<file path="src/rtl/cd_clk_seq_if.sv">
// cd_clk_seq_if: lock input, divider controls and sequencer outputs for cd_clk_seq.
// The slave modport is the sequencer side; master is the driving/observing side.
interface cd_clk_seq_if #(
  parameter int unsigned CHN   = 2,
  parameter int unsigned ACC_W = 16
);
  logic                   pll_lock;
  logic [CHN-1:0]         div_en;
  logic [CHN*ACC_W-1:0]   div_inc;
  logic                   sys_rst;
  logic                   lock_ok;
  logic [CHN-1:0]         clk_en;
  logic [7:0]             relock_cnt;

  modport master (
    output pll_lock, div_en, div_inc,
    input  sys_rst, lock_ok, clk_en, relock_cnt
  );

  modport slave (
    input  pll_lock, div_en, div_inc,
    output sys_rst, lock_ok, clk_en, relock_cnt
  );
endinterface

</file>
<file path="src/rtl/cd_clk_seq.sv">
// cd_clk_seq: PLL lock qualifier and reset sequencer with per-channel
// phase-accumulator clock-enable generators.
// Optional feature: define CD_RELOCK_CNT_EN to count RUN->LOST transitions
// (saturating at 255); otherwise relock_cnt is tied to 0.
module cd_clk_seq #(
  parameter int unsigned CHN         = 2,
  parameter int unsigned ACC_W       = 16,
  parameter int unsigned LOCK_STABLE = 1024
) (
  input  logic           clk,
  input  logic           reset,
  cd_clk_seq_if.slave    bus
);

  typedef enum logic [1:0] {
    WAIT_LOCK = 2'd0,
    STABLE    = 2'd1,
    RUN       = 2'd2,
    LOST      = 2'd3
  } state_t;

  localparam logic [15:0] STAB_LAST = 16'(LOCK_STABLE - 1);

  state_t            state_q, state_d;
  logic [15:0]       stab_q, stab_d;
  logic              sync1_q;
  logic              lock_s_q;
  logic [ACC_W-1:0]  acc_q [CHN];
  logic [ACC_W:0]    sum   [CHN];
  logic [CHN-1:0]    clk_en_q;
  logic              run_stay;

  // Two-flop synchroniser for the asynchronous PLL lock.
  always_ff @(posedge clk) begin
    if (reset) begin
      sync1_q  <= 1'b0;
      lock_s_q <= 1'b0;
    end else begin
      sync1_q  <= bus.pll_lock;
      lock_s_q <= sync1_q;
    end
  end

  // State and stability counter registers.
  always_ff @(posedge clk) begin
    if (reset) begin
      state_q <= WAIT_LOCK;
      stab_q  <= '0;
    end else begin
      state_q <= state_d;
      stab_q  <= stab_d;
    end
  end

  // Next-state and stability counter logic.
  always_comb begin
    state_d = state_q;
    stab_d  = stab_q;
    case (state_q)
      WAIT_LOCK: begin
        stab_d = '0;
        if (lock_s_q) state_d = STABLE;
      end
      STABLE: begin
        if (!lock_s_q) begin
          state_d = WAIT_LOCK;
          stab_d  = '0;
        end else if (stab_q == STAB_LAST) begin
          state_d = RUN;
          stab_d  = '0;
        end else begin
          stab_d = stab_q + 16'd1;
        end
      end
      RUN: begin
        stab_d = '0;
        if (!lock_s_q) state_d = LOST;
      end
      LOST: begin
        stab_d  = '0;
        state_d = WAIT_LOCK;
      end
      default: begin
        state_d = WAIT_LOCK;
        stab_d  = '0;
      end
    endcase
  end

  // Accumulate only while RUN is held into the next cycle, so the edge that
  // enters LOST already clears accumulators and clk_en.
  assign run_stay = (state_q == RUN) && lock_s_q;

  // Per-channel accumulator sum with carry-out.
  always_comb begin
    for (int unsigned n = 0; n < CHN; n++) begin
      sum[n] = {1'b0, acc_q[n]} + {1'b0, bus.div_inc[n*ACC_W +: ACC_W]};
    end
  end

  // Phase accumulators and clock-enable pulse registers.
  always_ff @(posedge clk) begin
    if (reset) begin
      for (int unsigned n = 0; n < CHN; n++) acc_q[n] <= '0;
      clk_en_q <= '0;
    end else begin
      for (int unsigned n = 0; n < CHN; n++) begin
        if (run_stay && bus.div_en[n]) begin
          acc_q[n]    <= sum[n][ACC_W-1:0];
          clk_en_q[n] <= sum[n][ACC_W];
        end else begin
          acc_q[n]    <= '0;
          clk_en_q[n] <= 1'b0;
        end
      end
    end
  end

`ifdef CD_RELOCK_CNT_EN
  logic [7:0] relock_q;

  // Saturating count of lock losses seen while running.
  always_ff @(posedge clk) begin
    if (reset) begin
      relock_q <= '0;
    end else if ((state_q == RUN) && (state_d == LOST) && (relock_q != 8'hFF)) begin
      relock_q <= relock_q + 8'd1;
    end
  end

  assign bus.relock_cnt = relock_q;
`else
  assign bus.relock_cnt = '0;
`endif

  assign bus.sys_rst = (state_q != RUN);
  assign bus.lock_ok = (state_q == RUN);
  assign bus.clk_en  = clk_en_q;

endmodule

</file>
<file path="src/flat_wrapper.sv">
// flat-port wrapper written by rule: the top's interface ports become plain ports
module cd_clk_seq_flat 
#(
  parameter int unsigned CHN         = 2,
  parameter int unsigned ACC_W       = 16,
  parameter int unsigned LOCK_STABLE = 1024
)
  (clk, reset, bus_pll_lock, bus_div_en, bus_div_inc, bus_sys_rst, bus_lock_ok, bus_clk_en, bus_relock_cnt);
  cd_clk_seq_if #(.CHN(CHN), .ACC_W(ACC_W)) bus_i ();
  input  logic clk;
  input  logic reset;
  input wire logic [$bits(bus_i.pll_lock)-1:0] bus_pll_lock;
  input wire logic [$bits(bus_i.div_en)-1:0] bus_div_en;
  input wire logic [$bits(bus_i.div_inc)-1:0] bus_div_inc;
  output wire logic [$bits(bus_i.sys_rst)-1:0] bus_sys_rst;
  output wire logic [$bits(bus_i.lock_ok)-1:0] bus_lock_ok;
  output wire logic [$bits(bus_i.clk_en)-1:0] bus_clk_en;
  output wire logic [$bits(bus_i.relock_cnt)-1:0] bus_relock_cnt;
  assign bus_i.pll_lock = bus_pll_lock;
  assign bus_i.div_en = bus_div_en;
  assign bus_i.div_inc = bus_div_inc;
  assign bus_sys_rst = bus_i.sys_rst;
  assign bus_lock_ok = bus_i.lock_ok;
  assign bus_clk_en = bus_i.clk_en;
  assign bus_relock_cnt = bus_i.relock_cnt;
  cd_clk_seq #(.CHN(CHN), .ACC_W(ACC_W), .LOCK_STABLE(LOCK_STABLE)) u_core (.clk(clk), .reset(reset), .bus(bus_i));
endmodule
</file>
<file path="config.mk">
export PLATFORM = asap7
export DESIGN_NAME = cd_clk_seq_flat
export DESIGN_NICKNAME = d
export VERILOG_FILES = /design/src/rtl/cd_clk_seq_if.sv /design/src/rtl/cd_clk_seq.sv /design/src/flat_wrapper.sv
export SDC_FILE = /design/constraint.sdc
export NUM_CORES = 1
export LEC_CHECK = 0
export BUFFER_PORTS_ARGS = -buffer_cell BUFx3_ASAP7_75t_R
export CAP_MARGIN = 10
export CORE_MARGIN = 0.75
export CORE_UTILIZATION = 45
export CORNER = WC
export DETAILED_ROUTE_END_ITERATION = 10
export GPL_ROUTABILITY_DRIVEN = 0
export MAX_ROUTING_LAYER = M5
export PLACE_DENSITY_LB_ADDON = 0.12
export SYNTH_ARGS = -nofsm -noshare
export SYNTH_HDL_FRONTEND = slang
export SYNTH_SLANG_ARGS = --single-unit
</file>
<file path="constraint.sdc">
# times in ps, capacitances in fF
create_clock -name clk -period 558 [get_ports clk]
set_input_delay 83.7 -clock clk [delete_from_list [all_inputs] [get_ports clk]]
set_output_delay 83.7 -clock clk [all_outputs]
set_load 2 [all_outputs]
</file>
[Word level (Yosys, flattened, before mapping)]
Memory sizes are Yosys's and may differ from the RTL's.
Index checks and enable logic that the tools add are counted.
Word-level totals
  bits in registers: 22
  bits in writable memories: 32
  input port bits: 37
  output and inout bits: 12
  word-level logic and storage cells: 58
  memories kept: 1
Memories
  u_core.acc_q: words 2, width 16, rd ports 2, clocked after Yosys merged registers in 0, write ports 2, RTL line cd_clk_seq.sv:28  | logic [ACC_W-1:0] acc_q [CHN];
Cells by class
  add/subtract/negate cells: 3
  equality and inequality tests: 8
  muxes and demuxes: 26
  bitwise gates (word level): 6
  reduce and logical (&&, ||, !) cells: 8
Operators by type and width (count)
  16-bit 2-to-1 mux: 6
  16-bit by 16-bit adder with 17-bit output: 2
  16-bit one-hot mux with 2 select lines: 1
  16-bit by 1-bit adder with 16-bit output (second input constant): 1
  16-bit by 10-bit == test with 1-bit output (second input constant): 1
  1-bit 2-to-1 mux: 14
  2-bit 2-to-1 mux: 4
  2-bit one-hot mux with 4 select lines: 1
  2-bit == test (second input constant): 2
  2-bit inequality test (second input constant): 2
  1-bit OR: 4
  2-bit OR reduction: 2
  1-bit logical AND: 3
  3-bit inequality test (second input constant): 1
  3-bit AND reduction: 1
  3-bit OR reduction: 1
  2-bit by 1-bit == test with 1-bit output (second input constant): 1
  2-bit logical NOT: 1
  2-bit by 1-bit inequality test with 1-bit output (second input constant): 1
  1-bit NOT: 2

[Logic depth before layout (Yosys ltp)]
Gate-level depths: netlist of run 1.
  depth after elaboration: 8
  gate-level depth with buffers: 11
  mapped depth without buffers: 10

[Least setup slack after synthesis of run 1]
OpenSTA, ideal clock, no wires.
  path type: flip-flop to flip-flop
  from: register u_core.stab_q[0]
  to: register u_core.stab_q[15]
  library setup time: 28.2 ps
  arrival: 540.9 ps
  path slack: -11.0 ps
  cell stages (with the launch flop): 8
  buffers on the path: 0
  cells stage by stage: DFFHQNx1 > OR5x1 > OR3x1 > OR4x1 > OR4x1 > OR3x1 > XOR2x2 > AND2x2
On the way
  cells in the longest elaborated chain, start to end: 4
RTL lines
  from (decl): RTL line cd_clk_seq.sv:25  | logic [15:0] stab_q, stab_d;
  from (signal assigned): RTL line cd_clk_seq.sv:51  | stab_q <= stab_d;
  16-bit by 1-bit adder with 16-bit output or 16-bit by 10-bit == test with 1-bit output (tied branches): RTL line cd_clk_seq.sv:72, cd_clk_seq.sv:68
  16-bit 2-to-1 mux (*): RTL line cd_clk_seq.sv:68  | end else if (stab_q == STAB_LAST) begin
  16-bit 2-to-1 mux (*): RTL line cd_clk_seq.sv:65  | if (!lock_s_q) begin
  16-bit one-hot mux with 2 select lines (*): RTL line cd_clk_seq.sv:59  | case (state_q)
Mark *: on every way between the ends. The rest lies on a longest branch, timed or not.
A chain may end at the register's enable or synchronous reset.

[Worst setup path after layout of run 1]
  from: register u_core.stab_q[3]
  to: register u_core.stab_q[15]
Same word-level chain as after synthesis.

==> results by group, run 1 <==
Final layout
  • Area grow syn2layout: 13.2%
  • FF+latch area: 15.7 um2
  • ANT cells: 0
  • Fill cells: a little over 600
  • Finished Core Util: a little over half
  • Commonest non-fill, non-tap cell in the layout: AND2x2
  • Area taken by multi-input logic gates: roughly 34 um2
  • Ratio of cells with drive above 1 in the final layout: ~48%
  • Most frequent cells in the layout: AND2x2, DFFHQNx1, INVx1
  • Layout Nets: 506

Route
  • Number of detailed-route iterations in the first pass: 4
  • DRT M2 WL: 375 um
  • Detail Route Antenna Nets: 0
  • Routed WL per cell: 1.52 um
  • Residual DRC count: 0
  • Post-Route WL: 832 um
  • Top Layer Used: M5
  • Initial DRC count: 37
  • Vias per cell: about 6.5
  • M4 WL: 48 um
  • Vias post-DR: ~3500
  • M3 wire len: between 300 and 400 um

Job
  • Max capacitance violation total: 0

Floorplan
  • Ports: between 40 and 50
  • Initial Utilization: between 40% and 50%
  • Die Width: approximately 12 um
  • FP Rows: 39
  • Die Y: approximately 12 um
  • Total core area: 114 um2
  • Die Footprint: about 150 um2

Critical path
  • Worst reg2reg startpoint: u_core.stab_q[3]
  • Worst Setup Start Kind: flop
  • Critical Path AT: approximately 600 ps
  • Critical Path Max Stage Delay: slightly below 100 ps
  • Reg2reg end: u_core.stab_q[15]
  • WP buf/inv: 0
  • CP Max Fanout: 4
  • Critical Path RT: 625 ps
  • Cell family with most CP delay: simple AND/OR/NAND/NOR gates
  • Cell Chain, Critical Path: OR5x1 > OR3x1 > OR4x1 > OR4x1 > OR3x1 > XOR2x2 > AND2x2
  • Slowest CP cell: DFFHQNx1
  • Worst r2r path cells: 7
  • Crit end category: flop
  • CP Class: reg2reg
  • Reg2reg setup slack: around 24 ps

Timing
  • Final period utilization: a little over nine tenths
  • Final WS setup: approximately 24 ps
  • Tmin final: about 530 ps
  • Rel. slew slack: between 60 and 70%
  • Clock Skews: 7.92 ps
  • Final hold vios: 0
  • Slew @ Worst Pin: ~120 ps
  • Slew Viols, Final: 0
  • RSZ-0062 raised after global routing: no
  • Fmax: between 1500 and 2000 MHz
  • # setup viols final: 0

Place
  • IO Port Bufs: 40
  • HPWL Detailed: ~660 um
  • Post-Place Setup Slack: roughly 35 ps

Hold path
  • HP Class: in2reg
  • Worst Hold Path EP: u_core.sync1_q
  • Hold Crit Start: bus_pll_lock
  • Hold-critical path depth: 2

CTS
  • Clk Latency, worst-skew pair: ~90 ps
  • Clk sinks: 54
  • Clk buf depth: 2
  • Clk Tree Root Cell: BUFx4
  • CTS buffer count: 5
  • Clock slew at reported path FFs: just under 50 ps
  • Htree depth: 2
  • TritonCTS clock tree: built
  • Gates resized, CTS repair: 0

Synth
  • Top cell type's share of synthesized area: a little under 30%
  • Library cells used by synthesis: 32
  • Ys flop type: DFFHQNx1
  • Area contributors post-synth: DFFHQNx1, XNOR2x2, AND2x2
  • Post-synthesis sequential area ratio: approximately 30%
  • Mapped Cells: 418
  • Cell Area, Synth: roughly 53 um2
  • Synth area leader: DFFHQNx1
  • Syn avg cell area: 0.126 um2
  • Ys async rst share: 0%
  • Syn. warnings: 1
  • Synth Register Bits: 54

Global routing
  • Number of global-route vias before repair: 3409
  • First-pass GRT wire length: about 1400 um
  • Pin count of the biggest net entering global routing: 18
  • Total Routing Usage GR: a little under a tenth
  • Grt ovf: 0

Power
  • P_leak: roughly 760 nW
  • VDD IR-drop max: 1.41 mV
  • P per Cell Area: between 2000 and 3000 nW/um2

Status
  • Outcome: finished clean
-- registers in the layout (all words and copies together) (netlist names) --
name,flops
u_core.acc_q,32
u_core.stab_q,16
u_core.bus.clk_en,2
u_core.state_q,2
u_core.lock_s_q,1
u_core.sync1_q,1
-- cell usage after synthesis, drive strengths merged (2+ instances only) --
cell	n
OR4	2
OAI22	3
AOI211	4
NAND2	22
AO32	13
AO221	2
OR2	25
AND2	57
AO22	16
MAJ	9
OR3	9
AND3	29
AOI21	4
INV	48
OAI21	2
AND4	3
AO21	17
BUF	14
XNOR2	39
XOR2	18
OA211	6
NOR2	5
DFFHQN	54
OA21	8
FA	2
-- routing by layer --
layer	vias up	track usage, %
M3	101	13.3
M1	1485	-
M2	1918	16.7
M4	31	2.17
M7	-	-
M6	0	-
M5	0	2.11
-- worst max-delay path by stage --
| stage | start | endpoint | slack, ps | cells past startpoint |
|---|---|---|---|---|
| after floorplan | u_core.stab_q[0] | u_core.stab_q[15] | -10 | 7 |
| after global placement | u_core.stab_q[2] | u_core.stab_q[15] | 39 | 7 |
| after detailed placement | u_core.stab_q[3] | u_core.stab_q[15] | 35 | 7 |
| after CTS | u_core.stab_q[3] | u_core.stab_q[15] | 26 | 7 |
| after global routing | u_core.stab_q[3] | u_core.stab_q[15] | 15 | 7 |
| final | u_core.stab_q[3] | u_core.stab_q[15] | 24 | 7 |
-- kinds of logic (layout without fill, tap and decap cells) --
logic type | after synthesis | count (layout) | synth area share, %
compound gates | 79 | 79 | 18.1
fa+ha+maj | 11 | 11 | 3.01
xor+xnor | 57 | 57 | 17.3
other cells | 1 | 8 | 0.0829
simple gates | 154 | 154 | 25.8
flops | 54 | 54 | 29.8
buf+inv | 62 | 105 | 5.91
-- per-stage QoR --
step	power [mW]	hold slack [ps]	TNS [ps]	std cells	instance area, um2
2_1_floorplan	0.110	70.2	-10.2	425	53.1
3_3_place_gp	0.117	72.2	0	537	58.4
3_5_place_dp	0.117	72.1	0	537	58.4
4_1_cts	0.179	2.77	0	545	59.7
5_1_grt	0.183	8.50	0	546	59.8
6_report	0.177	15.6	0	546	59.8
-- power breakdown --
group	switching [mW]	internal, mW
clock network	0.0308	0.0337
registers	0.000139	0.0896
logic	0.00969	0.0129
-- worst reg2reg max path, stage by stage, from the launching register on --
cell and delay (ps):
DFFHQNx1 98, OR5x1 82, OR3x1 53, OR4x1 65
OR4x1 77, OR3x1 57, XOR2x2 52, AND2x2 28
-- final cells by class --
type,count,area share (%)
tap,78,3.81
inverter,48,3.51
clock buffer,7,1.93
multi-input combinational,301,56.7
tie,8,0.586
sequential,54,26.3
clock inverter,1,0.171
timing repair buffer,49,6.95
-- repair_timing --
action                                  4_1_cts  5_1_grt
endpoints found under the hold margin         0        2
endpoints found under the setup margin        0        0
hold buffers                                  0        1
setup buffers                                 0        0
Note: power is estimated with default switching activity, not from simulation.
==> run 2, diff against run 1 <==
ABC_AREA = 1   (was unset)
==> results by group, run 2 <==
Timing
  • Tmin final: between 400 and 500 ps
  • Rel. slew slack: 17.6%
  • Final hold vios: 0
  • Fin Hold WS: 12.5 ps
  • Clock Skews: between 8 and 9 ps
  • Slew Viols, Final: 0
  • Final period utilization: roughly 83%
  • RSZ-0062 raised after global routing: no
  • # setup viols final: 0
  • Fmax: between 2000 and 2500 MHz
  • Final setup TNS: 0 ps
  • Slew @ Worst Pin: between 200 and 300 ps

CTS
  • CTS buffer count: 5
  • Htree depth: 2
  • TritonCTS clock tree: built
  • Clk buf depth: 2
  • Clock slew at reported path FFs: just over 50 ps
  • Clk Latency, worst-skew pair: between 90 and 100 ps
  • Clk Tree Root Cell: BUFx4
  • Clk sinks: 54

Synth
  • Area contributors post-synth: DFFHQNx1, NOR2x1, NAND2x1
  • Ys async rst share: 0%
  • Post-synth top cells: INVx1, NOR2x1, NAND2x1, AOI21x1, DFFHQNx1
  • Synth area leader: DFFHQNx1
  • Synth Register Bits: 54
  • Cell Area, Synth: approximately 64 um2
  • Post-synthesis sequential area ratio: 24.7%
  • Top cell type's share of synthesized area: 24.7%
  • Mapped Cells: about 570
  • Syn avg cell area: 0.113 um2
  • Most common cell in the netlist: INVx1
  • Ys flop type: DFFHQNx1
  • Library cells used by synthesis: 28
  • Syn. warnings: 1

Critical path
  • Critical Path AT: ~550 ps
  • Reg2reg setup slack: around 93 ps
  • Critical Path RT: 644 ps
  • Crit path launch: u_core.stab_q[0]
  • CP Class: reg2reg
  • Worst reg2reg startpoint: u_core.stab_q[0]
  • Worst Setup Start Kind: flop
  • CP Max Fanout: 15
  • Crit end category: flop

Floorplan
  • Die Footprint: 180 um2
  • Die Width: approximately 13 um
  • Ports: between 40 and 50
  • Total core area: about 140 um2
  • Die Y: between 10 and 15 um
  • Initial Utilization: about 46%
  • FP Rows: between 40 and 50

Power
  • VDD IR-drop max: 1.34 mV
  • P_leak: roughly 820 nW
  • Power, Total: around 0.16 mW
  • P per Cell Area: 2350 nW/um2

Final layout
  • Fill cells: 803
  • Max FFs per register: 32
  • Layout Nets: about 650
  • Commonest non-fill, non-tap cell in the layout: INVx1
  • Area taken by multi-input logic gates: about 42 um2
  • Top reg by flops: u_core.acc_q
  • FF+latch area: roughly 16 um2
  • Largest registers: u_core.acc_q: 32 flops, u_core.stab_q: 16 flops
  • Fin area: about 70 um2
  • ANT cells: 0
  • Area grow syn2layout: 9.86%
  • Ratio of cells with drive above 1 in the final layout: 21.8%
  • Most frequent cells in the layout: INVx1, NOR2x1, NAND2x1

Global routing
  • Number of global-route vias before repair: 4169
  • First-pass GRT wire length: roughly 1700 um
  • Pin count of the biggest net entering global routing: 19
  • Grt ovf: 0
  • Total Routing Usage GR: around a tenth

Place
  • IO Port Bufs: 40
  • HPWL Detailed: around 840 um
  • Placed instance area: approximately 70 um2

Route
  • Vias per cell: approximately 5.9
  • Routed WL per cell: 1.42 um
  • Post-Route WL: between 900 and 1000 um
  • Number of detailed-route iterations in the first pass: 3
  • Residual DRC count: 0
  • Initial DRC count: 65
  • Vias post-DR: roughly 4100
  • Detail Route Antenna Nets: 0

Status
  • Outcome: finished clean

Hold path
  • Hold Crit Start: bus_pll_lock
  • HP Class: in2reg

Job
  • Max capacitance violation total: 0
## run 2: changes by cell type after synthesis, moves of 6 or more
cell and delta:
AND2x2 -38, AND3x1 -15, AO22x1 -16, AO32x1 -13, AOI21x1 +52, INVx1 +60, NAND2x1 +53, NAND3x1 +7
NOR2x1 +73, OA211x2 -6, OAI21x1 +48, OR2x2 -21, XNOR2x2 -29, XOR2x2 +11
## run 2: report_power, final
group / total [mW] / internal (mW) / switching (mW)
clock: 0.0488 / 0.0157 / 0.0331
combinational: 0.0257 / 0.0108 / 0.0142
sequential: 0.0899 / 0.0896 / 0.000147
total: 0.164 / 0.116 / 0.0474
## run 2: cell families after synthesis
| family | synth area share [%] |
|---|---|
| AOI/OAI and AO/OA | 23.1 |
| xor gates and xnor gates | 9.81 |
| adders and majority gates | 1.46 |
| buffers and inverters | 9.17 |
| DFF | 24.7 |
| other | 0.0686 |
| and+or+nand+nor | 31.7 |
## run 2: worst max-delay path: stages, from the launching register on
cell,delay [ps]
DFFHQNx1,112
NOR2x2,37
NAND3x2,27
NOR2x2,29
NAND3x2,27
OR2x6,49
OAI21x1,122
NOR2x1,55
## run 2: per-stage QoR
| stage | cells | worst slack, ps | util (%) |
|---|---|---|---|
| 6_report | 697 | 93.1 | 50.8 |
| 5_1_grt | 697 | 67.6 | 50.8 |
| 4_1_cts | 696 | 89.2 | 50.7 |
| 3_5_place_dp | 688 | 91.2 | 50.1 |
| 3_3_place_gp | 688 | 101 | 50.1 |
| 2_1_floorplan | 572 | 137 | - |
## run 2: final cells by class
type	count	share of cell area, %
inverter	109	6.83
multi-input combinational	389	60.1
timing repair buffer	43	5.31
tie	8	0.500
tap	86	3.58
sequential	54	22.5
clock inverter	3	0.437
clock buffer	5	0.729
## run 2: what timing repair did
item | CTS | global route
gates resized for setup | 0 | 0
hold buffers | 0 | 1
setup buffers | 0 | 0
hold endpoints to repair | 0 | 1
## run 2: final timing paths
| check | endpoint | depth (start not counted) |
|---|---|---|
| worst max-delay path | u_core.stab_q[12] | 7 |
| worst min-delay path | u_core.sync1_q | 2 |
| worst max register to register | u_core.stab_q[12] | 7 |
| worst min register to register | u_core.lock_s_q | 1 |
## run 2: per-layer routing
metal / vias up / GRT usage [%] / routed length (um)
M1: 1822 / - / -
M2: 2120 / 16.1 / 414
M3: 109 / 15.4 / 493
M4: 41 / 1.43 / 44
M5: 0 / 2.70 / 36
M6: 0 / - / 0
M7: - / - / 0
